This design was run with modified .lib files in place of the original ASAP7 PDK's. Gate delays, capacitances and power were changed (see the excerpt below), so these are not the results of the original ASAP7. The PDK's .lef, .gds and wire RC files are unchanged.

===== config.mk =====
export PLATFORM = asap7
export DESIGN_NAME = mux_console_target
export DESIGN_NICKNAME = d
export VERILOG_FILES = /design/src/rtl/mux_console_target.sv
export SDC_FILE = /design/constraint.sdc
export NUM_CORES = 1
export LEC_CHECK = 0
export BUFFER_PORTS_ARGS = -buffer_cell BUFx2_ASAP7_75t_R
export CAP_MARGIN = 25
export CELL_PAD_IN_SITES_DETAIL_PLACEMENT = 1
export CELL_PAD_IN_SITES_GLOBAL_PLACEMENT = 1
export CORE_MARGIN = 2
export CORE_UTILIZATION = 44
export CORNER = WC
export DETAILED_ROUTE_END_ITERATION = 16
export PLACE_DENSITY = 0.81
export SLEW_MARGIN = 0
export SYNTH_ARGS = -nofsm -noshare
export SYNTH_HDL_FRONTEND = slang
export SYNTH_SLANG_ARGS = --single-unit
export WC_NLDM_LIB_FILES = /design/modified/asap7sc7p5t_AO_RVT_SS_nldm_211120.lib /design/modified/asap7sc7p5t_INVBUF_RVT_SS_nldm_220122.lib /design/modified/asap7sc7p5t_OA_RVT_SS_nldm_211120.lib /design/modified/asap7sc7p5t_SIMPLE_RVT_SS_nldm_211120.lib /design/modified/asap7sc7p5t_SEQ_RVT_SS_nldm_220123.lib

===== constraint.sdc =====
# times in ps, capacitances in fF
create_clock -name clock -period 570 [get_ports clock]
set_input_delay 28.5 -clock clock [delete_from_list [all_inputs] [get_ports clock]]
set_output_delay 28.5 -clock clock [all_outputs]
set_load 1 [all_outputs]

===== src/rtl/mux_console_target.sv =====
// mux_console_target: CPU6 bus responder exposing a status/data register pair.
// Transmit bytes queue in a 4-entry FIFO and leave on an 8N1 line (txd).
// Received 8N1 frames (rxd) land in a holding register that software polls.
module mux_console_target #(
  parameter logic [15:0] BASE_ADDR    = 16'hF200,
  parameter int unsigned CLKS_PER_BIT = 16
) (
  input  logic        clock,
  input  logic        reset,
  input  logic [15:0] addressBus,
  input  logic        writeEnBus,
  input  logic        readEnBus,
  input  logic [7:0]  dataFromCpu,
  output logic [7:0]  dataToCpu,
  output logic        selected,
  output logic        txd,
  input  logic        rxd
);

  localparam logic [15:0] STAT_ADDR = BASE_ADDR;
  localparam logic [15:0] DATA_ADDR = BASE_ADDR + 16'd1;
  localparam logic [15:0] BIT_LAST  = 16'(CLKS_PER_BIT - 1);
  localparam logic [15:0] HALF_LAST = 16'((CLKS_PER_BIT / 2) - 1);

  typedef enum logic [1:0] {
    TX_IDLE  = 2'd0,
    TX_START = 2'd1,
    TX_DATA  = 2'd2,
    TX_STOP  = 2'd3
  } tx_state_e;

  typedef enum logic [1:0] {
    RX_IDLE  = 2'd0,
    RX_START = 2'd1,
    RX_DATA  = 2'd2,
    RX_STOP  = 2'd3
  } rx_state_e;

  // Bus decode
  logic stat_sel_s, data_sel_s, wr_stat_s, wr_data_s, rd_data_s;
  logic [7:0] status_s;

  // FIFO
  logic [7:0] fifo_mem_q [4];
  logic [1:0] wr_ptr_q, wr_ptr_d, rd_ptr_q, rd_ptr_d;
  logic [2:0] count_q, count_d;
  logic       push_ok_s, pop_s;
  logic [7:0] head_s;

  // TX path
  tx_state_e  tx_state_q, tx_state_d;
  logic [15:0] tx_timer_q, tx_timer_d;
  logic [2:0]  tx_idx_q, tx_idx_d;
  logic [7:0]  tx_shift_q, tx_shift_d;
  logic        txd_q, txd_d;
  logic        tx_idle_s, tx_not_full_s;

  // RX path
  logic        rx_meta_q, rxs_q;
  rx_state_e   rx_state_q, rx_state_d;
  logic [15:0] rx_timer_q, rx_timer_d;
  logic [2:0]  rx_idx_q, rx_idx_d;
  logic [7:0]  rx_shift_q, rx_shift_d;
  logic        rx_ok_s, rx_bad_s;

  // Flags and holding register
  logic       rx_ready_q, rx_ready_d;
  logic       overrun_q, overrun_d;
  logic       frame_err_q, frame_err_d;
  logic [7:0] rx_hold_q, rx_hold_d;

  assign stat_sel_s    = (addressBus == STAT_ADDR);
  assign data_sel_s    = (addressBus == DATA_ADDR);
  assign wr_stat_s     = writeEnBus & stat_sel_s;
  assign wr_data_s     = writeEnBus & data_sel_s;
  assign rd_data_s     = readEnBus & data_sel_s;
  assign selected      = stat_sel_s | data_sel_s;
  assign tx_not_full_s = (count_q != 3'd4);
  assign tx_idle_s     = (tx_state_q == TX_IDLE) && (count_q == 3'd0);
  assign status_s      = {3'b000, tx_idle_s, frame_err_q, overrun_q, tx_not_full_s, rx_ready_q};
  assign head_s        = fifo_mem_q[rd_ptr_q];
  assign txd           = txd_q;
  // A full FIFO still accepts a byte when the transmitter pops in the same cycle.
  assign push_ok_s     = wr_data_s & (tx_not_full_s | pop_s);

  // Zero-latency read mux; the CPU samples dataInBus combinationally.
  always_comb begin
    dataToCpu = 8'h00;
    case ({stat_sel_s, data_sel_s})
      2'b10:   dataToCpu = status_s;
      2'b01:   dataToCpu = rx_hold_q;
      default: dataToCpu = 8'h00;
    endcase
  end

  // FIFO pointer and occupancy next-state.
  always_comb begin
    wr_ptr_d = wr_ptr_q;
    rd_ptr_d = rd_ptr_q;
    count_d  = count_q;
    if (push_ok_s) begin
      wr_ptr_d = wr_ptr_q + 2'd1;
    end else begin
      wr_ptr_d = wr_ptr_q;
    end
    if (pop_s) begin
      rd_ptr_d = rd_ptr_q + 2'd1;
    end else begin
      rd_ptr_d = rd_ptr_q;
    end
    case ({push_ok_s, pop_s})
      2'b10:   count_d = count_q + 3'd1;
      2'b01:   count_d = count_q - 3'd1;
      default: count_d = count_q;
    endcase
  end

  // FIFO storage and pointer registers.
  always_ff @(posedge clock) begin
    if (!reset) begin
      wr_ptr_q <= 2'd0;
      rd_ptr_q <= 2'd0;
      count_q  <= 3'd0;
      for (int i = 0; i < 4; i++) begin
        fifo_mem_q[i] <= 8'h00;
      end
    end else begin
      wr_ptr_q <= wr_ptr_d;
      rd_ptr_q <= rd_ptr_d;
      count_q  <= count_d;
      if (push_ok_s) begin
        fifo_mem_q[wr_ptr_q] <= dataFromCpu;
      end
    end
  end

  // TX FSM next-state: start bit, 8 data bits LSB first, stop bit; txd is registered.
  always_comb begin
    tx_state_d = tx_state_q;
    tx_timer_d = tx_timer_q;
    tx_idx_d   = tx_idx_q;
    tx_shift_d = tx_shift_q;
    txd_d      = txd_q;
    pop_s      = 1'b0;
    case (tx_state_q)
      TX_IDLE: begin
        if (count_q != 3'd0) begin
          pop_s      = 1'b1;
          tx_shift_d = head_s;
          tx_timer_d = 16'd0;
          tx_state_d = TX_START;
          txd_d      = 1'b0;
        end else begin
          txd_d = 1'b1;
        end
      end
      TX_START: begin
        if (tx_timer_q == BIT_LAST) begin
          tx_timer_d = 16'd0;
          tx_idx_d   = 3'd0;
          tx_state_d = TX_DATA;
          txd_d      = tx_shift_q[0];
        end else begin
          tx_timer_d = tx_timer_q + 16'd1;
        end
      end
      TX_DATA: begin
        if (tx_timer_q == BIT_LAST) begin
          tx_timer_d = 16'd0;
          tx_shift_d = {1'b0, tx_shift_q[7:1]};
          if (tx_idx_q == 3'd7) begin
            tx_state_d = TX_STOP;
            txd_d      = 1'b1;
          end else begin
            tx_idx_d = tx_idx_q + 3'd1;
            txd_d    = tx_shift_q[1];
          end
        end else begin
          tx_timer_d = tx_timer_q + 16'd1;
        end
      end
      TX_STOP: begin
        txd_d = 1'b1;
        if (tx_timer_q == BIT_LAST) begin
          tx_timer_d = 16'd0;
          tx_state_d = TX_IDLE;
        end else begin
          tx_timer_d = tx_timer_q + 16'd1;
        end
      end
      default: begin
        tx_state_d = TX_IDLE;
        txd_d      = 1'b1;
      end
    endcase
  end

  // TX FSM state register; reset aborts any frame and parks txd high.
  always_ff @(posedge clock) begin
    if (!reset) begin
      tx_state_q <= TX_IDLE;
      tx_timer_q <= 16'd0;
      tx_idx_q   <= 3'd0;
      tx_shift_q <= 8'h00;
      txd_q      <= 1'b1;
    end else begin
      tx_state_q <= tx_state_d;
      tx_timer_q <= tx_timer_d;
      tx_idx_q   <= tx_idx_d;
      tx_shift_q <= tx_shift_d;
      txd_q      <= txd_d;
    end
  end

  // Two-flop synchronizer for the asynchronous receive line, idling high.
  always_ff @(posedge clock) begin
    if (!reset) begin
      rx_meta_q <= 1'b1;
      rxs_q     <= 1'b1;
    end else begin
      rx_meta_q <= rxd;
      rxs_q     <= rx_meta_q;
    end
  end

  // RX FSM next-state: half-bit start qualification, then samples at bit centres.
  always_comb begin
    rx_state_d = rx_state_q;
    rx_timer_d = rx_timer_q;
    rx_idx_d   = rx_idx_q;
    rx_shift_d = rx_shift_q;
    rx_ok_s    = 1'b0;
    rx_bad_s   = 1'b0;
    case (rx_state_q)
      RX_IDLE: begin
        if (!rxs_q) begin
          rx_state_d = RX_START;
          rx_timer_d = 16'd0;
        end else begin
          rx_state_d = RX_IDLE;
        end
      end
      RX_START: begin
        if (rx_timer_q == HALF_LAST) begin
          rx_timer_d = 16'd0;
          if (rxs_q) begin
            rx_state_d = RX_IDLE;
          end else begin
            rx_state_d = RX_DATA;
            rx_idx_d   = 3'd0;
          end
        end else begin
          rx_timer_d = rx_timer_q + 16'd1;
        end
      end
      RX_DATA: begin
        if (rx_timer_q == BIT_LAST) begin
          rx_timer_d = 16'd0;
          rx_shift_d = {rxs_q, rx_shift_q[7:1]};
          if (rx_idx_q == 3'd7) begin
            rx_state_d = RX_STOP;
          end else begin
            rx_idx_d = rx_idx_q + 3'd1;
          end
        end else begin
          rx_timer_d = rx_timer_q + 16'd1;
        end
      end
      RX_STOP: begin
        if (rx_timer_q == BIT_LAST) begin
          rx_timer_d = 16'd0;
          rx_state_d = RX_IDLE;
          if (rxs_q) begin
            rx_ok_s = 1'b1;
          end else begin
            rx_bad_s = 1'b1;
          end
        end else begin
          rx_timer_d = rx_timer_q + 16'd1;
        end
      end
      default: begin
        rx_state_d = RX_IDLE;
      end
    endcase
  end

  // RX FSM state register.
  always_ff @(posedge clock) begin
    if (!reset) begin
      rx_state_q <= RX_IDLE;
      rx_timer_q <= 16'd0;
      rx_idx_q   <= 3'd0;
      rx_shift_q <= 8'h00;
    end else begin
      rx_state_q <= rx_state_d;
      rx_timer_q <= rx_timer_d;
      rx_idx_q   <= rx_idx_d;
      rx_shift_q <= rx_shift_d;
    end
  end

  // Status flag next-state; hardware set events win over software clears.
  always_comb begin
    rx_ready_d  = rx_ready_q;
    overrun_d   = overrun_q;
    frame_err_d = frame_err_q;
    rx_hold_d   = rx_hold_q;
    if (rx_ok_s) begin
      rx_ready_d = 1'b1;
      rx_hold_d  = rx_shift_q;
    end else if (rd_data_s) begin
      rx_ready_d = 1'b0;
    end else begin
      rx_ready_d = rx_ready_q;
    end
    if (rx_ok_s && rx_ready_q) begin
      overrun_d = 1'b1;
    end else if (wr_stat_s && dataFromCpu[2]) begin
      overrun_d = 1'b0;
    end else begin
      overrun_d = overrun_q;
    end
    if (rx_bad_s) begin
      frame_err_d = 1'b1;
    end else if (wr_stat_s && dataFromCpu[3]) begin
      frame_err_d = 1'b0;
    end else begin
      frame_err_d = frame_err_q;
    end
  end

  // Status flag and receive holding registers.
  always_ff @(posedge clock) begin
    if (!reset) begin
      rx_ready_q  <= 1'b0;
      overrun_q   <= 1'b0;
      frame_err_q <= 1'b0;
      rx_hold_q   <= 8'h00;
    end else begin
      rx_ready_q  <= rx_ready_d;
      overrun_q   <= overrun_d;
      frame_err_q <= frame_err_d;
      rx_hold_q   <= rx_hold_d;
    end
  end

endmodule

===== asap7_excerpts/config.mk =====
# Some lines of asap7/config.mk
# The design's config.mk overrides what is set with ?=.
export DONT_USE_CELLS          = *x1p*_ASAP7* *xp*_ASAP7*
export DONT_USE_CELLS          += SDF* ICG*
export IO_PLACER_H             ?= M4
export IO_PLACER_V             ?= M5
export MIN_ROUTING_LAYER       ?= M2
export MIN_CLK_ROUTING_LAYER   ?= M4
export MAX_ROUTING_LAYER       ?= M7

===== asap7_excerpts/tech.lef =====
# Some lines of asap7/lef/asap7_tech_1x_201209.lef
LAYER M2
  TYPE ROUTING ;
  DIRECTION HORIZONTAL ;
  WIDTH 0.018 ;
  PITCH 0.045 0.036 ;
END M2
LAYER M3
  TYPE ROUTING ;
  DIRECTION VERTICAL ;
  PITCH 0.036 ;
  WIDTH 0.018 ;
END M3
LAYER M4
  TYPE ROUTING ;
  DIRECTION HORIZONTAL ;
  PITCH 0.048 ;
  WIDTH 0.024 ;
END M4
LAYER M5
  TYPE ROUTING ;
  DIRECTION VERTICAL ;
  PITCH 0.048 ;
  WIDTH 0.024 ;
END M5
LAYER M6
  TYPE ROUTING ;
  DIRECTION HORIZONTAL ;
  PITCH 0.064 ;
  WIDTH 0.032 ;
END M6
LAYER M7
  TYPE ROUTING ;
  DIRECTION VERTICAL ;
  PITCH 0.064 ;
  WIDTH 0.032 ;
  TYPE ROUTING ;
  DIRECTION VERTICAL ;
END M7
# Some lines of asap7/lef/asap7sc7p5t_28_R_1x_220121a.lef
SITE asap7sc7p5t
  CLASS CORE ;
  SIZE 0.054 BY 0.270 ;
END asap7sc7p5t

===== asap7_excerpts/setRC.tcl =====
# Some lines of asap7/setRC.tcl
# Resistance in kohm and capacitance in fF, per um of wire. Final timing uses extracted values instead.
set_layer_rc -layer M2 -resistance 4.62311E-02 -capacitance 1.84542E-01
set_layer_rc -layer M3 -resistance 3.63251E-02 -capacitance 1.53955E-01
set_layer_rc -layer M4 -resistance 2.03083E-02 -capacitance 1.89434E-01
set_layer_rc -layer M5 -resistance 1.93005E-02 -capacitance 1.71593E-01
set_layer_rc -layer M6 -resistance 1.18619E-02 -capacitance 1.76146E-01
set_layer_rc -layer M7 -resistance 1.25311E-02 -capacitance 1.47030E-01
set_wire_rc -signal -resistance 3.23151E-02 -capacitance 1.73323E-01
set_wire_rc -clock -resistance 5.13971E-02 -capacitance 1.44549E-01

===== asap7_excerpts/modified/cells.lib =====
/* modified .lib (not the original values) */
/* An excerpt, not the whole library; the values are the modified ones that the flow read. Cells:
   for some kinds of gate, the type with the most total area after synthesis of run 1. Some cells of
   the worst setup path after layout of run 1 are included. Some of that path's arcs have their
   delay table, with only the index points near the path's slews and loads. Of an arc's conditions,
   only those that set its delay on the path are kept. The other tables are samples, cut to their
   first index points. Units and nominal conditions, the same in each file, are given once. Other
   cells, attributes and tables are omitted. */
/* /design/modified/asap7sc7p5t_AO_RVT_SS_nldm_211120.lib (modified) */
library (asap7sc7p5t_AO_RVT_SS_nldm_211120) {
  delay_model : table_lookup;
  capacitive_load_unit (1,ff);
  leakage_power_unit : "1pW";
  time_unit : "1ps";
  voltage_unit : "1V";
  nom_voltage : 0.63;
  lu_table_template (delay_template_7x7_x1) {
    variable_1 : input_net_transition;
    variable_2 : total_output_net_capacitance;
  }
  cell (AO21x1_ASAP7_75t_R) {
    area : 0.08748;
    leakage_power () {
      value : 909.475;
    }
    pin (Y) {
      direction : output;
      function : "(A1 * A2) + (B)";
      timing () {
        related_pin : "A1";
        timing_sense : positive_unate;
        timing_type : combinational;
        cell_rise (delay_template_7x7_x1) {
          index_1 ("5, 10, 20");
          index_2 ("0.72, 1.44, 2.88");
          values ( \
            "29.6818, 35.9979, 47.6346", \
            "31.2007, 37.5205, 49.1555", \
            "34.1385, 40.417, 52.0559" \
          );
        }
      }
    }
    pin (A1) {
      direction : input;
      capacitance : 0.421895;
      rise_capacitance : 0.421895;
      fall_capacitance : 0.415789;
    }
    pin (A2) {
      direction : input;
      capacitance : 0.433167;
      rise_capacitance : 0.432971;
      fall_capacitance : 0.433167;
    }
    pin (B) {
      direction : input;
      capacitance : 0.433896;
      rise_capacitance : 0.43078;
      fall_capacitance : 0.433896;
    }
  }
}
/* /design/modified/asap7sc7p5t_INVBUF_RVT_SS_nldm_220122.lib (modified) */
library (asap7sc7p5t_INVBUF_RVT_SS_nldm_211120) {
  lu_table_template (delay_template_7x7_x1) {
    variable_1 : input_net_transition;
    variable_2 : total_output_net_capacitance;
  }
  cell (BUFx2_ASAP7_75t_R) {
    area : 0.0729;
    leakage_power () {
      value : 1206.98;
    }
    pin (Y) {
      direction : output;
      function : "A";
      timing () {
        related_pin : "A";
        timing_sense : positive_unate;
        timing_type : combinational;
        cell_rise (delay_template_7x7_x1) {
          index_1 ("5, 10");
          index_2 ("1.44, 2.88");
          values ( \
            "32.9496, 40.1015", \
            "35.5107, 42.6946" \
          );
        }
      }
    }
    pin (A) {
      direction : input;
      capacitance : 0.390005;
      rise_capacitance : 0.390005;
      fall_capacitance : 0.389909;
    }
  }
  cell (INVx1_ASAP7_75t_R) {
    area : 0.04374;
    leakage_power () {
      value : 325.293;
    }
    pin (Y) {
      direction : output;
      function : "!A";
      timing () {
        related_pin : "A";
        timing_sense : negative_unate;
        timing_type : combinational;
        cell_rise (delay_template_7x7_x1) {
          index_1 ("5, 10");
          index_2 ("0.72, 1.44, 2.88");
          values ( \
            "14.606, 21.4963, 35.1017", \
            "17.2071, 24.1449, 37.7659" \
          );
        }
      }
    }
    pin (A) {
      direction : input;
      capacitance : 0.474588;
      rise_capacitance : 0.474588;
      fall_capacitance : 0.474052;
    }
  }
}
/* /design/modified/asap7sc7p5t_OA_RVT_SS_nldm_211120.lib (modified) */
library (asap7sc7p5t_OA_RVT_SS_nldm_211120) {
  lu_table_template (delay_template_7x7_x1) {
    variable_1 : input_net_transition;
    variable_2 : total_output_net_capacitance;
  }
  power_lut_template (power_template_7x7_x1) {
    variable_1 : input_transition_time;
    variable_2 : total_output_net_capacitance;
  }
  cell (OA21x2_ASAP7_75t_R) {
    area : 0.10206;
    leakage_power () {
      value : 948.358;
    }
    pin (Y) {
      direction : output;
      function : "(A1 * B) + (A2 * B)";
      timing () {
        related_pin : "A1";
        timing_sense : positive_unate;
        timing_type : combinational;
        cell_rise (delay_template_7x7_x1) {
          index_1 ("5, 10, 20");
          index_2 ("1.44, 2.88");
          values ( \
            "23.5539, 28.0796", \
            "24.7482, 29.2801", \
            "27.4409, 31.9513" \
          );
        }
      }
      internal_power () {
        related_pin : "B";
        when : "(!A1 * A2)";
        rise_power (power_template_7x7_x1) {
          index_1 ("5, 10");
          index_2 ("1.44, 2.88, 5.76");
          values ( \
            "0.217493, 0.227048, 0.235949", \
            "0.21445, 0.223668, 0.232723" \
          );
        }
      }
    }
    pin (A1) {
      direction : input;
      capacitance : 0.482225;
      rise_capacitance : 0.477831;
      fall_capacitance : 0.482225;
    }
    pin (A2) {
      direction : input;
      capacitance : 0.510349;
      rise_capacitance : 0.510349;
      fall_capacitance : 0.509616;
    }
    pin (B) {
      direction : input;
      capacitance : 0.499712;
      rise_capacitance : 0.499712;
      fall_capacitance : 0.494014;
    }
  }
}
/* /design/modified/asap7sc7p5t_SIMPLE_RVT_SS_nldm_211120.lib (modified) */
library (asap7sc7p5t_SIMPLE_RVT_SS_nldm_211120) {
  lu_table_template (delay_template_7x7_x1) {
    variable_1 : input_net_transition;
    variable_2 : total_output_net_capacitance;
  }
  power_lut_template (power_template_7x7_x1) {
    variable_1 : input_transition_time;
    variable_2 : total_output_net_capacitance;
  }
  cell (AND3x1_ASAP7_75t_R) {
    area : 0.08748;
    leakage_power () {
      value : 618.198;
    }
    pin (Y) {
      direction : output;
      function : "(A * B * C)";
      timing () {
        related_pin : "B";
        timing_sense : positive_unate;
        timing_type : combinational;
        cell_rise (delay_template_7x7_x1) {
          index_1 ("10, 20, 40");
          index_2 ("0.72, 1.44");
          values ( \
            "46.8122, 54.713", \
            "50.0643, 57.9364", \
            "56.3861, 64.2155" \
          );
        }
      }
    }
    pin (A) {
      direction : input;
      capacitance : 0.510261;
      rise_capacitance : 0.508753;
      fall_capacitance : 0.510261;
    }
    pin (B) {
      direction : input;
      capacitance : 0.475354;
      rise_capacitance : 0.475354;
      fall_capacitance : 0.466845;
    }
    pin (C) {
      direction : input;
      capacitance : 0.474619;
      rise_capacitance : 0.474619;
      fall_capacitance : 0.464466;
    }
  }
  cell (NAND2x1_ASAP7_75t_R) {
    area : 0.08748;
    leakage_power () {
      value : 418.159;
    }
    pin (Y) {
      direction : output;
      function : "(!A) + (!B)";
      timing () {
        related_pin : "A";
        timing_sense : negative_unate;
        timing_type : combinational;
        cell_rise (delay_template_7x7_x1) {
          index_1 ("5, 10, 20");
          index_2 ("0.72, 1.44");
          values ( \
            "20.0779, 26.4444", \
            "22.2834, 28.7045", \
            "27.0285, 33.4107" \
          );
        }
      }
    }
    pin (A) {
      direction : input;
      capacitance : 0.767666;
      rise_capacitance : 0.767666;
      fall_capacitance : 0.740709;
    }
    pin (B) {
      direction : input;
      capacitance : 0.767289;
      rise_capacitance : 0.767212;
      fall_capacitance : 0.767289;
    }
  }
  cell (NOR2x1_ASAP7_75t_R) {
    area : 0.08748;
    leakage_power () {
      value : 595.113;
    }
    pin (Y) {
      direction : output;
      function : "(!A * !B)";
      timing () {
        related_pin : "A";
        timing_sense : negative_unate;
        timing_type : combinational;
        cell_rise (delay_template_7x7_x1) {
          index_1 ("5, 10, 20");
          index_2 ("0.72, 1.44");
          values ( \
            "21.0565, 28.0781", \
            "23.521, 30.5947", \
            "27.7873, 34.9139" \
          );
        }
      }
      internal_power () {
        related_pin : "B";
        rise_power (power_template_7x7_x1) {
          index_1 ("5, 10, 20");
          index_2 ("0.72, 1.44");
          values ( \
            "0.161157, 0.163502", \
            "0.156836, 0.159649", \
            "0.15335, 0.155639" \
          );
        }
      }
    }
    pin (A) {
      direction : input;
      capacitance : 0.789772;
      rise_capacitance : 0.766997;
      fall_capacitance : 0.789772;
    }
    pin (B) {
      direction : input;
      capacitance : 0.802749;
      rise_capacitance : 0.802749;
      fall_capacitance : 0.801302;
    }
  }
  cell (OR3x1_ASAP7_75t_R) {
    area : 0.08748;
    leakage_power () {
      value : 877.27;
    }
    pin (Y) {
      direction : output;
      function : "(A) + (B) + (C)";
      timing () {
        related_pin : "C";
        timing_sense : positive_unate;
        timing_type : combinational;
        cell_fall (delay_template_7x7_x1) {
          index_1 ("10, 20, 40");
          index_2 ("0.72, 1.44, 2.88");
          values ( \
            "58.8967, 66.2509, 78.2854", \
            "61.5654, 68.9084, 80.9161", \
            "66.4488, 73.7829, 85.7498" \
          );
        }
      }
    }
    pin (A) {
      direction : input;
      capacitance : 0.455819;
      rise_capacitance : 0.455819;
      fall_capacitance : 0.455204;
    }
    pin (B) {
      direction : input;
      capacitance : 0.424049;
      rise_capacitance : 0.418576;
      fall_capacitance : 0.424049;
    }
    pin (C) {
      direction : input;
      capacitance : 0.424482;
      rise_capacitance : 0.417067;
      fall_capacitance : 0.424482;
    }
  }
  cell (OR4x1_ASAP7_75t_R) {
    area : 0.10206;
    pin (Y) {
      direction : output;
      function : "(A) + (B) + (C) + (D)";
      timing () {
        related_pin : "B";
        timing_sense : positive_unate;
        timing_type : combinational;
        cell_fall (delay_template_7x7_x1) {
          index_1 ("40, 80, 160");
          index_2 ("0.72, 1.44, 2.88");
          values ( \
            "80.1276, 88.5227, 101.973", \
            "90.5133, 99.1067, 112.698", \
            "105.778, 114.576, 128.746" \
          );
        }
      }
    }
    pin (A) {
      direction : input;
      capacitance : 0.45981;
      rise_capacitance : 0.45981;
      fall_capacitance : 0.457471;
    }
    pin (B) {
      direction : input;
      capacitance : 0.4232;
      rise_capacitance : 0.417889;
      fall_capacitance : 0.4232;
    }
    pin (C) {
      direction : input;
      capacitance : 0.419858;
      rise_capacitance : 0.413296;
      fall_capacitance : 0.419858;
    }
    pin (D) {
      direction : input;
      capacitance : 0.435705;
      rise_capacitance : 0.427692;
      fall_capacitance : 0.435705;
    }
  }
  cell (OR5x1_ASAP7_75t_R) {
    area : 0.11664;
    pin (Y) {
      direction : output;
      function : "(A) + (B) + (C) + (D) + (E)";
      timing () {
        related_pin : "B";
        timing_sense : positive_unate;
        timing_type : combinational;
        cell_fall (delay_template_7x7_x1) {
          index_1 ("20, 40");
          index_2 ("0.72, 1.44, 2.88");
          values ( \
            "87.8936, 97.2972, 112.162", \
            "92.7712, 102.191, 117.036" \
          );
        }
      }
    }
    pin (A) {
      direction : input;
      capacitance : 0.400938;
      rise_capacitance : 0.400938;
      fall_capacitance : 0.39921;
    }
    pin (B) {
      direction : input;
      capacitance : 0.360833;
      rise_capacitance : 0.355657;
      fall_capacitance : 0.360833;
    }
    pin (C) {
      direction : input;
      capacitance : 0.359551;
      rise_capacitance : 0.352813;
      fall_capacitance : 0.359551;
    }
    pin (D) {
      direction : input;
      capacitance : 0.360613;
      rise_capacitance : 0.352677;
      fall_capacitance : 0.360613;
    }
    pin (E) {
      direction : input;
      capacitance : 0.391486;
      rise_capacitance : 0.382729;
      fall_capacitance : 0.391486;
    }
  }
  cell (XOR2x2_ASAP7_75t_R) {
    area : 0.16038;
    leakage_power () {
      value : 1184.95;
    }
    pin (Y) {
      direction : output;
      function : "(A * !B) + (!A * B)";
      timing () {
        related_pin : "B";
        timing_sense : negative_unate;
        timing_type : combinational;
        when : "A";
        cell_rise (delay_template_7x7_x1) {
          index_1 ("20, 40, 80");
          index_2 ("1.44, 2.88");
          values ( \
            "42.1004, 46.8271", \
            "47.3473, 52.0609", \
            "55.172, 59.8738" \
          );
        }
      }
    }
    pin (A) {
      direction : input;
      capacitance : 0.872673;
      rise_capacitance : 0.807012;
      fall_capacitance : 0.872673;
    }
    pin (B) {
      direction : input;
      capacitance : 0.928191;
      rise_capacitance : 0.928191;
      fall_capacitance : 0.919947;
    }
  }
}
/* /design/modified/asap7sc7p5t_SEQ_RVT_SS_nldm_220123.lib (modified) */
library (asap7sc7p5t_SEQ_RVT_SS_nldm_220123) {
  lu_table_template (delay_template_7x7) {
    variable_1 : input_net_transition;
    variable_2 : total_output_net_capacitance;
  }
  power_lut_template (passive_power_template_7x1) {
    variable_1 : input_transition_time;
  }
  cell (DFFHQNx1_ASAP7_75t_R) {
    area : 0.2916;
    leakage_power () {
      value : 1290.78;
    }
    pin (QN) {
      direction : output;
      function : "IQN";
      timing () {
        related_pin : "CLK";
        timing_sense : non_unate;
        timing_type : rising_edge;
        cell_fall (delay_template_7x7) {
          index_1 ("20, 40, 80");
          index_2 ("1.44, 2.88");
          values ( \
            "77.7182, 90.0148", \
            "84.1361, 96.4355", \
            "94.1288, 106.423" \
          );
        }
      }
    }
    pin (CLK) {
      direction : input;
      capacitance : 0.393041;
      rise_capacitance : 0.392979;
      fall_capacitance : 0.393041;
      internal_power () {
        when : "(!D * !QN)";
        fall_power (passive_power_template_7x1) {
          index_1 ("5, 10");
          values ( \
            "0.528023, 0.525563" \
          );
        }
      }
    }
    pin (D) {
      direction : input;
      capacitance : 0.461759;
      rise_capacitance : 0.461759;
      fall_capacitance : 0.456418;
    }
    ff (IQN,IQNN) {
      clocked_on : "CLK";
      next_state : "!D";
    }
  }
}

The following results are with the modified .lib, not the original.
# Yosys cells after proc, flatten, opt, wreduce, memory -nomap -nowiden
# Memories as Yosys holds them, arrays and structs flattened. A register that Yosys moved wholly into a read port is not among the register bits.
# Cells that the tools add are included.
totals:
  elab_cells: 151
  inputBits: 29
  output_inout_bits: 10
  mem_count: 1
  reg_bits: 79
  ramBits: 32
memory_table:
  columns: ["name", "depth", "word_bits", "rd", "rd_ports_with_merged_regs", "wr", "line_no", "source"]
  rows:
  - ["fifo_mem_q", 4, 8, 1, 1, 4, "44", "logic [7:0] fifo_mem_q [4];"]
op_classes:
  n_eq_ne: 31
  bitwise_logic: 6
  reduce_logical: 25
  add_sub_neg: 8
  n_mux: 62
ops:
  columns: ["op", "count"]
  rows:
  - ["16-bit two-way mux", 5]
  - ["16-bit case mux with 3 select lines", 1]
  - ["16-bit by 1-bit adder with 16-bit output (second input constant)", 2]
  - ["16-bit equality test (second input constant)", 2]
  - ["16-bit by 4-bit equality test with 1-bit output (second input constant)", 2]
  - ["16-bit case mux with 2 select lines", 1]
  - ["8-bit case mux with 2 select lines", 2]
  - ["2-bit two-way mux", 13]
  - ["1-bit two-way mux", 24]
  - ["8-bit two-way mux", 3]
  - ["2-bit inequality test (second input constant)", 12]
  - ["3-bit two-way mux", 7]
  - ["3-bit case mux with 2 select lines", 3]
  - ["16-bit by 3-bit equality test with 1-bit output (second input constant)", 1]
  - ["2-bit case mux with 4 select lines", 2]
  - ["2-bit nonzero test", 7]
  - ["2-bit equality test (second input constant)", 6]
  - ["5-bit AND reduction", 2]
  - ["3-bit by 1-bit adder with 3-bit output (second input constant)", 3]
  - ["2-bit by 1-bit equality test with 1-bit output (second input constant)", 4]
  - ["4-bit AND reduction", 2]
  - ["8-bit OR reduction", 1]
  - ["3-bit equality test (second input constant)", 2]
  - ["2-bit by 1-bit adder with 2-bit output (second input constant)", 2]
  - ["14 further kinds", 23]

# Longest topological paths before layout
# Gate-level depths: netlist of run 1.
logic_depth:
  word_depth: 10
  ltp_mapped: 9
  ltp_nobuf: 7

# Worst setup path before layout of run 1
# Ideal clock, no wire load.
synth_timing:
  kind: "reg-to-reg"
  start: "register count_q[0]"
  end: "memory fifo_mem_q[3][1]"
  n_path_buf: 3
  period_less_slack_ps: 573.7
  path_stages_with_launch: 10
  setup_time_ps: 8.1
  path_slack_ps: -3.7
  required_ps: 561.9
  arrival_ps: 565.6
  path_cell_list: "DFFHQNx1 -> BUFx6f -> AND2x4 -> AO31x2 -> OR5x1 -> BUFx6f -> OR3x2 -> AND2x4 -> AO22x2 -> BUFx6f"
synth_rtl:
  columns: ["item", "line_no", "source"]
  rows:
  - ["start: declaration", "46", "logic [2:0] count_q, count_d;"]
  - ["start signal: assignment", "130", "count_q <= count_d;"]
  - ["end: declaration", "44", null]

# Worst setup path after layout of run 1
layout_timing:
  start: "register rx_timer_q[7]"
  end: "register rx_timer_q[15]"
layout_between:
  elab_chain_cells: 3
  elab_cells_between_ends: 6
  classes_between: "1 x add/sub; 2 x eq/ne; 3 x mux"
layout_lines:
  columns: ["item", "line_no", "source"]
  rows:
  - ["start: declaration", "61", "logic [15:0] rx_timer_q, rx_timer_d;"]
  - ["start signal: assignment", "297", "rx_timer_q <= rx_timer_d;"]
  - ["16-bit by 1-bit adder with 16-bit output, or another cell as far along", "253, 266, 279", null]
  - ["16-bit two-way mux, on equally long branches", "244, 257, 270", null]
  - ["16-bit case mux with 3 select lines (*)", "234", "case (rx_state_q)"]
# Every way passes the cells marked *; elsewhere a longest branch is shown, timed or not.
# A chain may end at the register's enable or synchronous reset.

# Cells and area after synthesis of run 1, for the excerpt's cell types
synth_cell_usage:
  columns: ["lib_cell", "count", "area_um2"]
  rows:
  - ["DFFHQNx1", 113, 32.951]
  - ["NOR2x1", 55, 4.811]
  - ["OA21x2", 44, 4.491]
  - ["NAND2x1", 44, 3.849]
  - ["BUFx2", 52, 3.791]
  - ["AO21x1", 41, 3.587]
  - ["INVx1", 71, 3.106]
  - ["AND3x1", 34, 2.974]
  - ["OR3x1", 20, 1.750]
  - ["OR4x1", 14, 1.429]
  - ["XOR2x2", 8, 1.283]
  - ["OR5x1", 3, 0.350]
  - ["types not in the excerpt (29)", 196, 22.774]
  - ["all cells", 695, 87.145]

# Cell delays on the worst setup path of the routed design of run 1
# Extracted parasitics: loads include the wires, and delays are computed at the effective capacitance, not at the whole load.
layout_path_start:
  kind: "reg-to-reg"
  launch_clk_at_ps: 157.0
layout_arcs:
  columns: ["lib_cell", "pins", "edge_in_out", "input_wire_delay_ps", "in_slew_ps", "load_fF", "arc_delay_ps", "t_out_ps"]
  rows:
  - ["DFFHQNx1", "CLK to QN", "rise to fall", 0.0, 28.8, 2.52, 89.6, 246.6]
  - ["OR4x1", "B to Y", "fall to fall", 0.3, 48.8, 1.19, 87.8, 334.7]
  - ["OR5x1", "B to Y", "fall to fall", 0.1, 36.5, 0.51, 89.2, 424.0]
  - ["OR3x1", "C to Y", "fall to fall", 0.0, 31.6, 2.46, 80.1, 504.2]
  - ["OR4x1", "C to Y", "fall to fall", 0.2, 50.8, 0.95, 87.6, 592.0]
  - ["XOR2x2", "B to Y", "fall to rise", 0.1, 33.8, 0.64, 43.1, 635.1]
  - ["AND3x1", "B to Y", "rise to rise", 0.1, 11.5, 0.67, 46.7, 681.9]
layout_path_end:
  arrival_ps: 681.9
  required_ps: 701.5
  path_slack_ps: 19.5

The following results are with the modified .lib, not the original.
==> results of run 1 <==
## tightest hold or removal path: cells and delay by family
kind	cells	cell delay (ps)
AOI/OAI and AO/OA	1	19
buffers and inverters	4	130
## cells by family after synthesis
| logic type | Yosys count | synth area share |
|---|---|---|
| AND/OR/NAND/NOR | 260 | 0.283 |
| AO/OA/AOI/OAI | 166 | 0.211 |
| XOR/XNOR | 11 | 0.0202 |
| flip-flops | 113 | 0.378 |
| buffers and inverters | 145 | 0.108 |
## state kept, by name, summed over array words and instances (netlist names), 3 cells and up, named ones only
| name | flops |
|---|---|
| tx_shift_q | 8 |
| fifo_mem_q | 32 |
| tx_idx_q | 3 |
| rx_timer_q | 16 |
| rx_idx_q | 3 |
| rx_shift_q | 8 |
| rx_hold_q | 8 |
| tx_timer_q | 16 |
| count_q | 3 |
## through the flow
stage	hold WS, ps	instances	setup slack (ps)
2_1_floorplan	60.1	695	-3.21
3_3_place_gp	67.7	783	18.8
3_5_place_dp	71.1	783	9.58
4_1_cts	0.0910	845	2.12
5_1_grt	1.74	850	0.429
6_report	4.55	850	19.5
## path summary, 6_finish.rpt
kind	endpoint	slack (ps)	cells past startpoint
worst max register to register	rx_timer_q[15]	20	6
worst min-delay path	tx_timer_q[3]	5	5
worst max-delay path	rx_timer_q[15]	20	6
worst min register to register	rxs_q	70	1
## metal layers
metal,up-vias,global-route usage,routed length [um],share of wire
M1,2443,-,-,-
M2,3332,0.139,682,0.39
M3,238,0.140,907,0.52
M4,50,0.0206,107,0.061
M5,0,0.0179,52,0.030
M6,0,0,0,0
M7,-,0,0,0
## layout by cell type, fill, tap and decap left out, types with 6 or more instances in the layout
cell type             instances
BUFx2_ASAP7_75t_R            72
OR4x1_ASAP7_75t_R            14
OR2x2_ASAP7_75t_R            11
BUFx6f_ASAP7_75t_R           22
AND2x2_ASAP7_75t_R           32
INVx1_ASAP7_75t_R            71
XOR2x2_ASAP7_75t_R            8
OA21x2_ASAP7_75t_R           44
BUFx10_ASAP7_75t_R           16
DFFHQNx1_ASAP7_75t_R        113
OR3x1_ASAP7_75t_R            20
NOR2x1_ASAP7_75t_R           55
OAI21x1_ASAP7_75t_R          10
NAND2x1_ASAP7_75t_R          43
AO21x1_ASAP7_75t_R           41
OA211x2_ASAP7_75t_R          38
AO22x1_ASAP7_75t_R            7
AND4x1_ASAP7_75t_R           28
AOI21x1_ASAP7_75t_R           9
AND3x1_ASAP7_75t_R           32
AO22x2_ASAP7_75t_R            6
AND5x1_ASAP7_75t_R            8
## report_power, final
| part | switching [mW] | leakage (nW) | internal [mW] |
|---|---|---|---|
| Clock | 0.0706 | 58.0 | 0.126 |
| Sequential | 0.00951 | 118 | 0.229 |
| Combinational | 0.0442 | 479 | 0.0481 |
| Total | 0.124 | 655 | 0.404 |
## repair_timing
item,in CTS,in global routing
resized for setup,1,2
endpoints found under the setup margin,1,10
pin swaps,0,4
hold buffers,31,4
hold endpoints to repair,41,5
setup buffers,0,1
## layout make-up
type | instances | area, um2 | area share
Clock buffer | 22 | 4.08 | 0.0419
Clock inverter | 9 | 0.729 | 0.00749
Inverter | 72 | 3.16 | 0.0325
Multi-Input combinational cell | 437 | 44.9 | 0.461
Sequential cell | 113 | 33.0 | 0.339
Tap cell | 102 | 2.97 | 0.0306
Timing Repair Buffer | 95 | 8.54 | 0.0878
==> implementation parameters, run 1 <==
Parameter                              Value

Die
  Core footprint ... 193 um2
  I/O pins ... 39
  Initial Utilization ... 0.452
  X dimension of the die ... between 15 and 20 um
  Number of rows created at floorplan ... 51
  Vert. Die Dim ... roughly 18 um
  Area of the die ... about 330 um2

Pwr
  Power density of the placed cells ... about 5400 nW/um2
  Worst-case vdd ir drop ... between 2 and 2.5 mV
  Pleak ... about 650 nW
  Overall power of the completed layout ... between 0.5 and 0.6 mW

STA
  Unrepaired setup endpoints after global routing ... false
  Max transition margin ... 0.204
  Final total negative setup slack ... 0 ps
  Count of pins over their slew limit ... 0
  Fin crit share ... 0.966
  Minimum period implied by the final worst setup slack ... 550 ps
  Final worst clock skew ... about 9.5 ps
  Timing-limited maximum frequency ... about 1.8 GHz
  Final Setup Violations ... 0
  Worst-Margin Slew ... ~250 ps
  Final number of hold-violating endpoints ... 0

Placement
  Instance area at placement ... around 90 um2
  Half-perimeter wire length after placement ... roughly 1200 um
  Routability cong. ... ~0.55
  Count of buffers inserted at the top-level ports ... 38

Synthesis
  Total nets after synthesis ... 724
  Number of unique standard cell types used by synthesis ... about 40
  Synth top cells by count ... DFFHQNx1_ASAP7_75t_R (113), INVx1_ASAP7_75t_R (71), NOR2x1_ASAP7_75t_R (55)
  Number of register bits inferred by synthesis ... between 100 and 150
  Post-synthesis instance total ... 695
  Post-synthesis sequential area ratio ... 0.378
  Library cell occupying the most area in the post-synthesis netlist ... DFFHQNx1_ASAP7_75t_R
  Primary FF master, synth ... DFFHQNx1_ASAP7_75t_R
  Most frequently used cell type in the post-synthesis netlist ... DFFHQNx1_ASAP7_75t_R
  Post-Synthesis Cell Area ... between 80 and 90 um2
  Area fraction of the dominant cell type after synthesis ... 0.378
  Synth area leaders ... DFFHQNx1_ASAP7_75t_R (38%), NOR2x1_ASAP7_75t_R (5.5%), OA21x2_ASAP7_75t_R (5.2%)
  Warning count from the yosys run ... 1
  Synthesized area per cell ... roughly 0.13 um2
  Share of flip-flops with an asynchronous set or reset after synthesis ... 0

Layout
  Number of nets at the end of the flow ... 765
  Area growth, synth to finish ... 11.7%
  Count of filler cells inserted in the layout ... 1249
  Final design utilization ... 0.505
  Number of diodes added for antenna fixing ... 0
  Share of cells above drive strength 1 ... 0.378
  Final Cell Area ... 97.3 um2

Drt
  Wire length after detailed routing ... around 1700 um
  Starting DRT DRC Count ... around 160
  Post-detailed-route wirelength per cell ... about 2.1 um
  Count of TritonRoute iterations in the first routing pass ... 4
  Vias ... about 6100
  Final antenna-violating net count ... 0
  DRC violation count after routing ... 0
  Detailed-route vias per instance ... approximately 7.1

Setup path
  Data arrival, critical path ... slightly below 700 ps
  Critical path origin ... rx_timer_q[7]
  Crit Reg-Reg Startpoint ... rx_timer_q[7]
  CP endpoint kind ... flop
  Maximum cell stage delay along the critical path ... 90 ps
  Worst path cell trace ... OR4x1, OR5x1, OR3x1, OR4x1, XOR2x2, AND3x1
  Critical Path Start Type ... flop
  Worst path most repeated cell ... OR4x1_ASAP7_75t_R
  Cell family with most CP delay ... simple AND/OR/NAND/NOR gates
  Peak fanout along the critical path ... 4
  Path type of the worst setup path ... reg -> reg
  Number of buffers and inverters on the critical path ... 0
  Endpoint required time on the critical path ... 701 ps
  Slowest library cell on the worst path ... DFFHQNx1_ASAP7_75t_R

Global routing
  Wire length of the first global-routing pass ... ~2900 um
  Global-route total usage across every layer ... 0.0657
  Congestion Overflow GR ... 0
  Vias in the first global route ... between 5000 and 6000
  Pin count of the biggest net entering global routing ... a little under 90

Status
  Status ... finished clean

Clock network
  TritonCTS Sinks ... 113
  Clock tree from TritonCTS ... done
  Number of H-tree levels ... 4
  Clock latency reported for the late side of the worst-skew pair ... 157 ps
  Root Buffer ... BUFx4_ASAP7_75t_R
  CTS clk-pin slew, worst paths ... a little under 30 ps
  Buffer levels on the longest clock path ... 2
  Total CTS buffers ... 17

Flow run
  Count of max-cap constraint violations ... 0

Worst hold path
  Classification of the worst-slack hold path ... in -> reg
  Hold Startpoint ... reset
Power figures use the tool's default switching activity.
==> run 2: changes to the inputs <==
Settings changed: BUFFER_PORTS_ARGS -buffer_cell BUFx2_ASAP7_75t_R to unset, CORE_UTILIZATION 44 to 46, DONT_BUFFER_PORTS set to 1, PLACE_DENSITY 0.81 to 0.82.
The following results are with the modified .lib, not the original.
==> run 2 against run 1 <==
  * Die area decreased by 3.4%
  * Largest cell class unchanged
  * Largest power group unchanged
  * Critical path type unchanged
  * Combinational power decreased by 1%
  * Sequential share of layout area rose by 0.27 points
  * Highest routed layer unchanged
  * Sequential power shrank 2%
==> implementation parameters, run 2 (same netlist as run 1, synthesis figures left out) <==
Parameter                              Value

Status
  Status ... finished clean

Drt
  DRC violation count after routing ... 0
  Count of TritonRoute iterations in the first routing pass ... 4
  Wire length after detailed routing ... 1810 um
  Vias ... approximately 6000
  Starting DRT DRC Count ... between 100 and 150
  Post-detailed-route wirelength per cell ... 2.19 um
  Detailed-route vias per instance ... approximately 7.3
  Final antenna-violating net count ... 0

Setup path
  Crit Reg-Reg Startpoint ... rx_timer_q[5]
  Endpoint required time on the critical path ... between 700 and 800 ps
  Worst path most repeated cell ... OR4x1_ASAP7_75t_R
  Depth of the worst register-to-register path ... 6
  Critical Path Start Type ... flop
  Number of buffers and inverters on the critical path ... 0
  Slowest library cell on the worst path ... OR4x1_ASAP7_75t_R
  CP endpoint kind ... flop
  Critical path origin ... rx_timer_q[5]
  Cell family with most CP delay ... simple AND/OR/NAND/NOR gates
  End of the worst register-to-register path ... rx_timer_q[15]
  Path type of the worst setup path ... reg -> reg
  Maximum cell stage delay along the critical path ... a little over 90 ps
  Peak fanout along the critical path ... 4
  Data arrival, critical path ... between 600 and 700 ps
  Worst path cell trace ... OR4x1, OR5x1, OR3x1, OR4x1, XOR2x2, AND3x1
  Setup slack of the worst register-to-register path ... 7 ps

Worst hold path
  Cell depth of the worst min-delay path ... 5
  Classification of the worst-slack hold path ... in -> reg
  WHS Endpoint ... overrun_q
  Hold Startpoint ... addressBus[0]

Clock network
  Clock latency reported for the late side of the worst-skew pair ... between 150 and 200 ps
  Number of H-tree levels ... 4
  CTS clk-pin slew, worst paths ... roughly 30 ps
  Clock tree from TritonCTS ... done
  TritonCTS Sinks ... 113
  Total CTS buffers ... 17
  Root Buffer ... BUFx4_ASAP7_75t_R
  Buffer levels on the longest clock path ... 2

Die
  Number of rows created at floorplan ... 50
  I/O pins ... 39
  Area of the die ... approximately 320 um2
  Core footprint ... between 150 and 200 um2
  Initial Utilization ... 0.472
  X dimension of the die ... ~18 um
  Vert. Die Dim ... approximately 18 um

Global routing
  Pin count of the biggest net entering global routing ... 90
  Wire length of the first global-routing pass ... 2940 um
  Vias in the first global route ... between 6000 and 7000
  Congestion Overflow GR ... 0
  Global-route total usage across every layer ... 0.0694

Layout
  Most common cell after layout, fill and taps aside ... DFFHQNx1_ASAP7_75t_R
  Area growth, synth to finish ... 10.8%
  Number of flip-flops in the largest register ... 32
  Registers with the most flip-flops ... fifo_mem_q: 32 flops, rx_timer_q: 16 flops, tx_timer_q: 16 flops
  Number of nets at the end of the flow ... 742
  Number of diodes added for antenna fixing ... 0
  Register bank with the most flops ... fifo_mem_q
  Share of cells above drive strength 1 ... 0.355
  Most used cells in the layout excluding fill and tap cells ... DFFHQNx1_ASAP7_75t_R (113), INVx1_ASAP7_75t_R (71), NOR2x1_ASAP7_75t_R (55)
  Final design utilization ... 0.523

STA
  Worst Hold Slack ... between 6 and 7 ps
  Minimum period implied by the final worst setup slack ... approximately 560 ps
  Max transition margin ... 0.376
  Final Setup Violations ... 0
  Count of pins over their slew limit ... 0
  Setup WS post-layout ... just over 7 ps
  Timing-limited maximum frequency ... approximately 1.8 GHz
  Final number of hold-violating endpoints ... 0
  Final worst clock skew ... 9.87 ps
  Fin crit share ... 0.988
  Worst-Margin Slew ... approximately 200 ps

Pwr
  Pleak ... ~650 nW
  Worst-case vdd ir drop ... just over 2 mV
  Overall power of the completed layout ... approximately 0.55 mW
  Power density of the placed cells ... around 5700 nW/um2

Placement
  Setup Slack @ Placement ... about 10 ps
  Count of buffers inserted at the top-level ports ... 0
  Half-perimeter wire length after placement ... around 1200 um
  Routability cong. ... around 0.52

Flow run
  Count of max-cap constraint violations ... 0
==> run 2: cell count changes in the layout (fill, tap and decap cells not counted), moves of 2 or more <==
cell	previous run	this run
AND3x1_ASAP7_75t_R	32	34
AND3x2_ASAP7_75t_R	2	0
INVx5_ASAP7_75t_R	1	5
BUFx4f_ASAP7_75t_R	3	0
BUFx2_ASAP7_75t_R	72	48
INVx3_ASAP7_75t_R	5	1
BUFx12f_ASAP7_75t_R	1	4
==> run 2: metrics by stage <==
stage	instance area, um2	setup TNS [ps]	cells
finish	96.5	0	826
global route	96.5	-2.51	826
CTS	96.3	0	824
detailed placement	87.0	0	744
global placement	87.0	0	744
floorplan	87.1	-19.3	695
==> run 2: worst max-delay path by stage <==
stage,endpoint,slack (ps),cells past startpoint
finish,rx_timer_q[15],7,6
detailed placement,rx_timer_q[15],10,6
global placement,rx_timer_q[15],20,6
CTS,rx_timer_q[15],1,6
global route,rx_timer_q[15],-3,6
floorplan,fifo_mem_q[3][1],-3,9
==> run 2: per-layer routing <==
metal,up-vias,wire length (um),track usage
M3,237,937,0.148
M7,-,0,0
M5,0,62,0.0212
M6,0,0,0
M4,46,123,0.0224
M1,2398,-,-
M2,3349,685,0.145
==> run 2: power by group <==
group,internal (mW),switching [mW],total [mW]
Sequential,0.229,0.00623,0.235
Clock,0.143,0.0785,0.221
Combinational,0.0453,0.0459,0.0916
Total,0.417,0.131,0.548
==> run 2: timing repair <==
action	4_1_cts	5_1_grt
setup endpoints to repair	0	2
endpoints found under the hold margin	106	2
hold buffers	48	1
setup buffers	0	1
==> run 2: worst min-delay path: stages <==
cell and delay [ps]:
INVx2_ASAP7_75t_R 11, NAND2x1_ASAP7_75t_R 45, OA21x2_ASAP7_75t_R 37, BUFx2_ASAP7_75t_R 34, OA21x2_ASAP7_75t_R 28
==> run 2: layout make-up <==
cell class / instances / area (um2)
repair buffers: 72 / 7.03
fillers: 1198 / 87.9
clock buffers: 21 / 4.42
inverters: 72 / 3.16
flip-flops and latches: 113 / 33.0
well taps: 100 / 2.92
clock inverters: 11 / 1.28
multi-input cells: 437 / 44.8
==> run 3: changes to the inputs <==
Settings changed: MAX_ROUTING_LAYER set to M5, SLEW_MARGIN 0 to unset.
The following results are with the modified .lib, not the original.
==> run 3 against run 2 <==
  * Sequential share of layout area fell by 0.14 points
  * Cell count rose by 0.85%
  * Cell area rose by 0.42%
  * First-iteration DRC count rose by 5.8%
  * Maximum frequency rose by 0.24%
  * Sequential power barely moved
  * Non-clock buffer count rose by 6
  * Clock skew fell by 0.11 ps
  * Die area did not move
  * Core utilization rose by 0.22 points
  * Critical path type unchanged
  * Critical endpoint unchanged
==> implementation parameters, run 3 (same netlist as run 1, synthesis figures left out) <==
Parameter                              Value

Setup path
  Peak fanout along the critical path ... 4
  Maximum cell stage delay along the critical path ... a little over 90 ps
  Cell family with most CP delay ... simple AND/OR/NAND/NOR gates
  Critical Path Start Type ... flop
  Worst path cell trace ... OR4x1, OR5x1, OR3x1, OR4x1, XOR2x2, AND3x1
  Slowest library cell on the worst path ... DFFHQNx1_ASAP7_75t_R
  Number of buffers and inverters on the critical path ... 0
  Endpoint required time on the critical path ... roughly 700 ps
  Setup slack of the worst register-to-register path ... between 8 and 9 ps
  CP endpoint kind ... flop
  Worst path most repeated cell ... OR4x1_ASAP7_75t_R
  Data arrival, critical path ... just under 700 ps
  Path type of the worst setup path ... reg -> reg

Placement
  Instance area at placement ... roughly 87 um2
  Routability cong. ... about 0.58
  Count of buffers inserted at the top-level ports ... 0
  Half-perimeter wire length after placement ... around 1200 um

Clock network
  Number of H-tree levels ... 4
  CTS clk-pin slew, worst paths ... approximately 29 ps
  Clock tree from TritonCTS ... done
  Root Buffer ... BUFx4_ASAP7_75t_R
  Clock latency reported for the late side of the worst-skew pair ... 158 ps
  TritonCTS Sinks ... between 100 and 150
  Buffer levels on the longest clock path ... 2
  Total CTS buffers ... 17

Layout
  Most common cell after layout, fill and taps aside ... DFFHQNx1_ASAP7_75t_R
  Final Cell Area ... 97.0 um2
  Count of filler cells inserted in the layout ... 1212
  Most used cells in the layout excluding fill and tap cells ... DFFHQNx1_ASAP7_75t_R (113), INVx1_ASAP7_75t_R (71), NOR2x1_ASAP7_75t_R (55)
  Number of diodes added for antenna fixing ... 0
  Number of nets at the end of the flow ... 749
  Number of flip-flops in the largest register ... 32
  Area growth, synth to finish ... 11.3%
  Register bank with the most flops ... fifo_mem_q
  Registers with the most flip-flops ... fifo_mem_q: 32 flops, rx_timer_q: 16 flops, tx_timer_q: 16 flops
  Share of cells above drive strength 1 ... 0.362

STA
  Max transition margin ... 0.414
  Final Setup Violations ... 0
  Final worst clock skew ... roughly 9.8 ps
  Fin crit share ... 0.985
  Final total negative setup slack ... 0 ps
  Timing-limited maximum frequency ... ~1.8 GHz
  Minimum period implied by the final worst setup slack ... 562 ps
  Final number of hold-violating endpoints ... 0
  Count of pins over their slew limit ... 0
  Worst Hold Slack ... 9.11 ps
  Unrepaired setup endpoints after global routing ... false
  Worst-Margin Slew ... 187 ps

Status
  Status ... finished clean

Die
  Number of rows created at floorplan ... 50
  Initial Utilization ... 0.472
  Vert. Die Dim ... between 15 and 20 um
  X dimension of the die ... roughly 18 um
  Area of the die ... approximately 320 um2
  I/O pins ... 39
  Core footprint ... 184 um2

Worst hold path
  Classification of the worst-slack hold path ... in -> reg

Drt
  DRC violation count after routing ... 0
  Post-detailed-route wirelength per cell ... about 2.3 um
  Vias ... roughly 6100
  Count of TritonRoute iterations in the first routing pass ... 4
  Detailed-route vias per instance ... between 7 and 8
  Starting DRT DRC Count ... 146
  Post-route M2 wirelength ... slightly above 700 um
  Wire length after detailed routing ... ~1900 um
  Final antenna-violating net count ... 0
  Length of routed M3 wiring ... 987 um
  Detailed-routed wire length on M4 ... ~100 um

Flow run
  Count of max-cap constraint violations ... 0

Pwr
  Pleak ... between 600 and 700 nW
  Power density of the placed cells ... between 5000 and 6000 nW/um2
  Worst-case vdd ir drop ... 2.05 mV

Global routing
  Pin count of the biggest net entering global routing ... 90
  Vias in the first global route ... 6002
  Congestion Overflow GR ... 0
  Wire length of the first global-routing pass ... between 2000 and 3000 um
  Global-route total usage across every layer ... 0.0923
==> run 3: cell count changes in the layout (fill, tap and decap cells not counted) <==
cell,delta
BUFx2_ASAP7_75t_R,+5
BUFx4f_ASAP7_75t_R,+2
INVx3_ASAP7_75t_R,+2
INVx5_ASAP7_75t_R,-2
AND5x1_ASAP7_75t_R,-1
AND5x2_ASAP7_75t_R,+1
BUFx12f_ASAP7_75t_R,-1
BUFx6f_ASAP7_75t_R,+1
CKINVDCx5p33_ASAP7_75t_R,-1
INVx4_ASAP7_75t_R,+1
INVx6_ASAP7_75t_R,-1
NAND3x1_ASAP7_75t_R,+1
==> run 3: tightest hold or removal path: stages <==
cell,delay [ps]
INVx1_ASAP7_75t_R,14
OR5x1_ASAP7_75t_R,47
NAND3x1_ASAP7_75t_R,30
AND3x1_ASAP7_75t_R,38
OA21x2_ASAP7_75t_R,27
==> run 3: timing repair <==
item | 4_1_cts | 5_1_grt
hold buffers | 51 | 2
gates cloned | 0 | 2
endpoints found under the setup margin | 1 | 20
setup buffers | 1 | 1
hold endpoints to repair | 106 | 2
pin swaps | 0 | 7
==> run 3: path summary, 6_finish.rpt <==
kind                                     from              to  depth (start not counted)
worst max register to register  rx_timer_q[4]  rx_timer_q[15]                          6
worst min-delay path               writeEnBus      count_q[2]                          5
worst max-delay path            rx_timer_q[4]  rx_timer_q[15]                          6
worst min register to register      rx_meta_q           rxs_q                          1
==> run 3: through the flow <==
| step | setup WS [ps] | utilization | std cells | power, mW |
|---|---|---|---|---|
| after detailed placement | 11.5 | 0.472 | 744 | 0.328 |
| after floorplan | -3.21 | - | 695 | 0.315 |
| after CTS | 1.36 | 0.522 | 828 | 0.541 |
| after global routing | 0.492 | 0.526 | 833 | 0.554 |
| final | 8.40 | 0.526 | 833 | 0.541 |
| after global placement | 20.3 | 0.472 | 744 | 0.327 |
==> run 3: routing by layer <==
metal | vias up | GRT usage | share of wire
M4 | 54 | 0.0240 | 0.055
M1 | 2414 | - | -
M3 | 222 | 0.151 | 0.52
M2 | 3427 | 0.147 | 0.38
M6 | 0 | - | 0
M5 | 0 | 0.0205 | 0.035
M7 | - | - | 0
==> run 3: final cells by class <==
class / count / area [um2] / area share
well taps: 100 / 2.92 / 0.0301
inverters: 72 / 3.16 / 0.0326
multi-input cells: 438 / 45.1 / 0.465
flip-flops and latches: 113 / 33.0 / 0.340
clock inverters: 10 / 0.875 / 0.00902
repair buffers: 78 / 7.54 / 0.0777
clock buffers: 22 / 4.39 / 0.0453
==> run 3: power by group <==
group,total [mW],switching [mW],internal [mW]
combinational,0.0924,0.0465,0.0455
sequential,0.236,0.00643,0.229
clock,0.213,0.0752,0.138
total,0.541,0.128,0.412
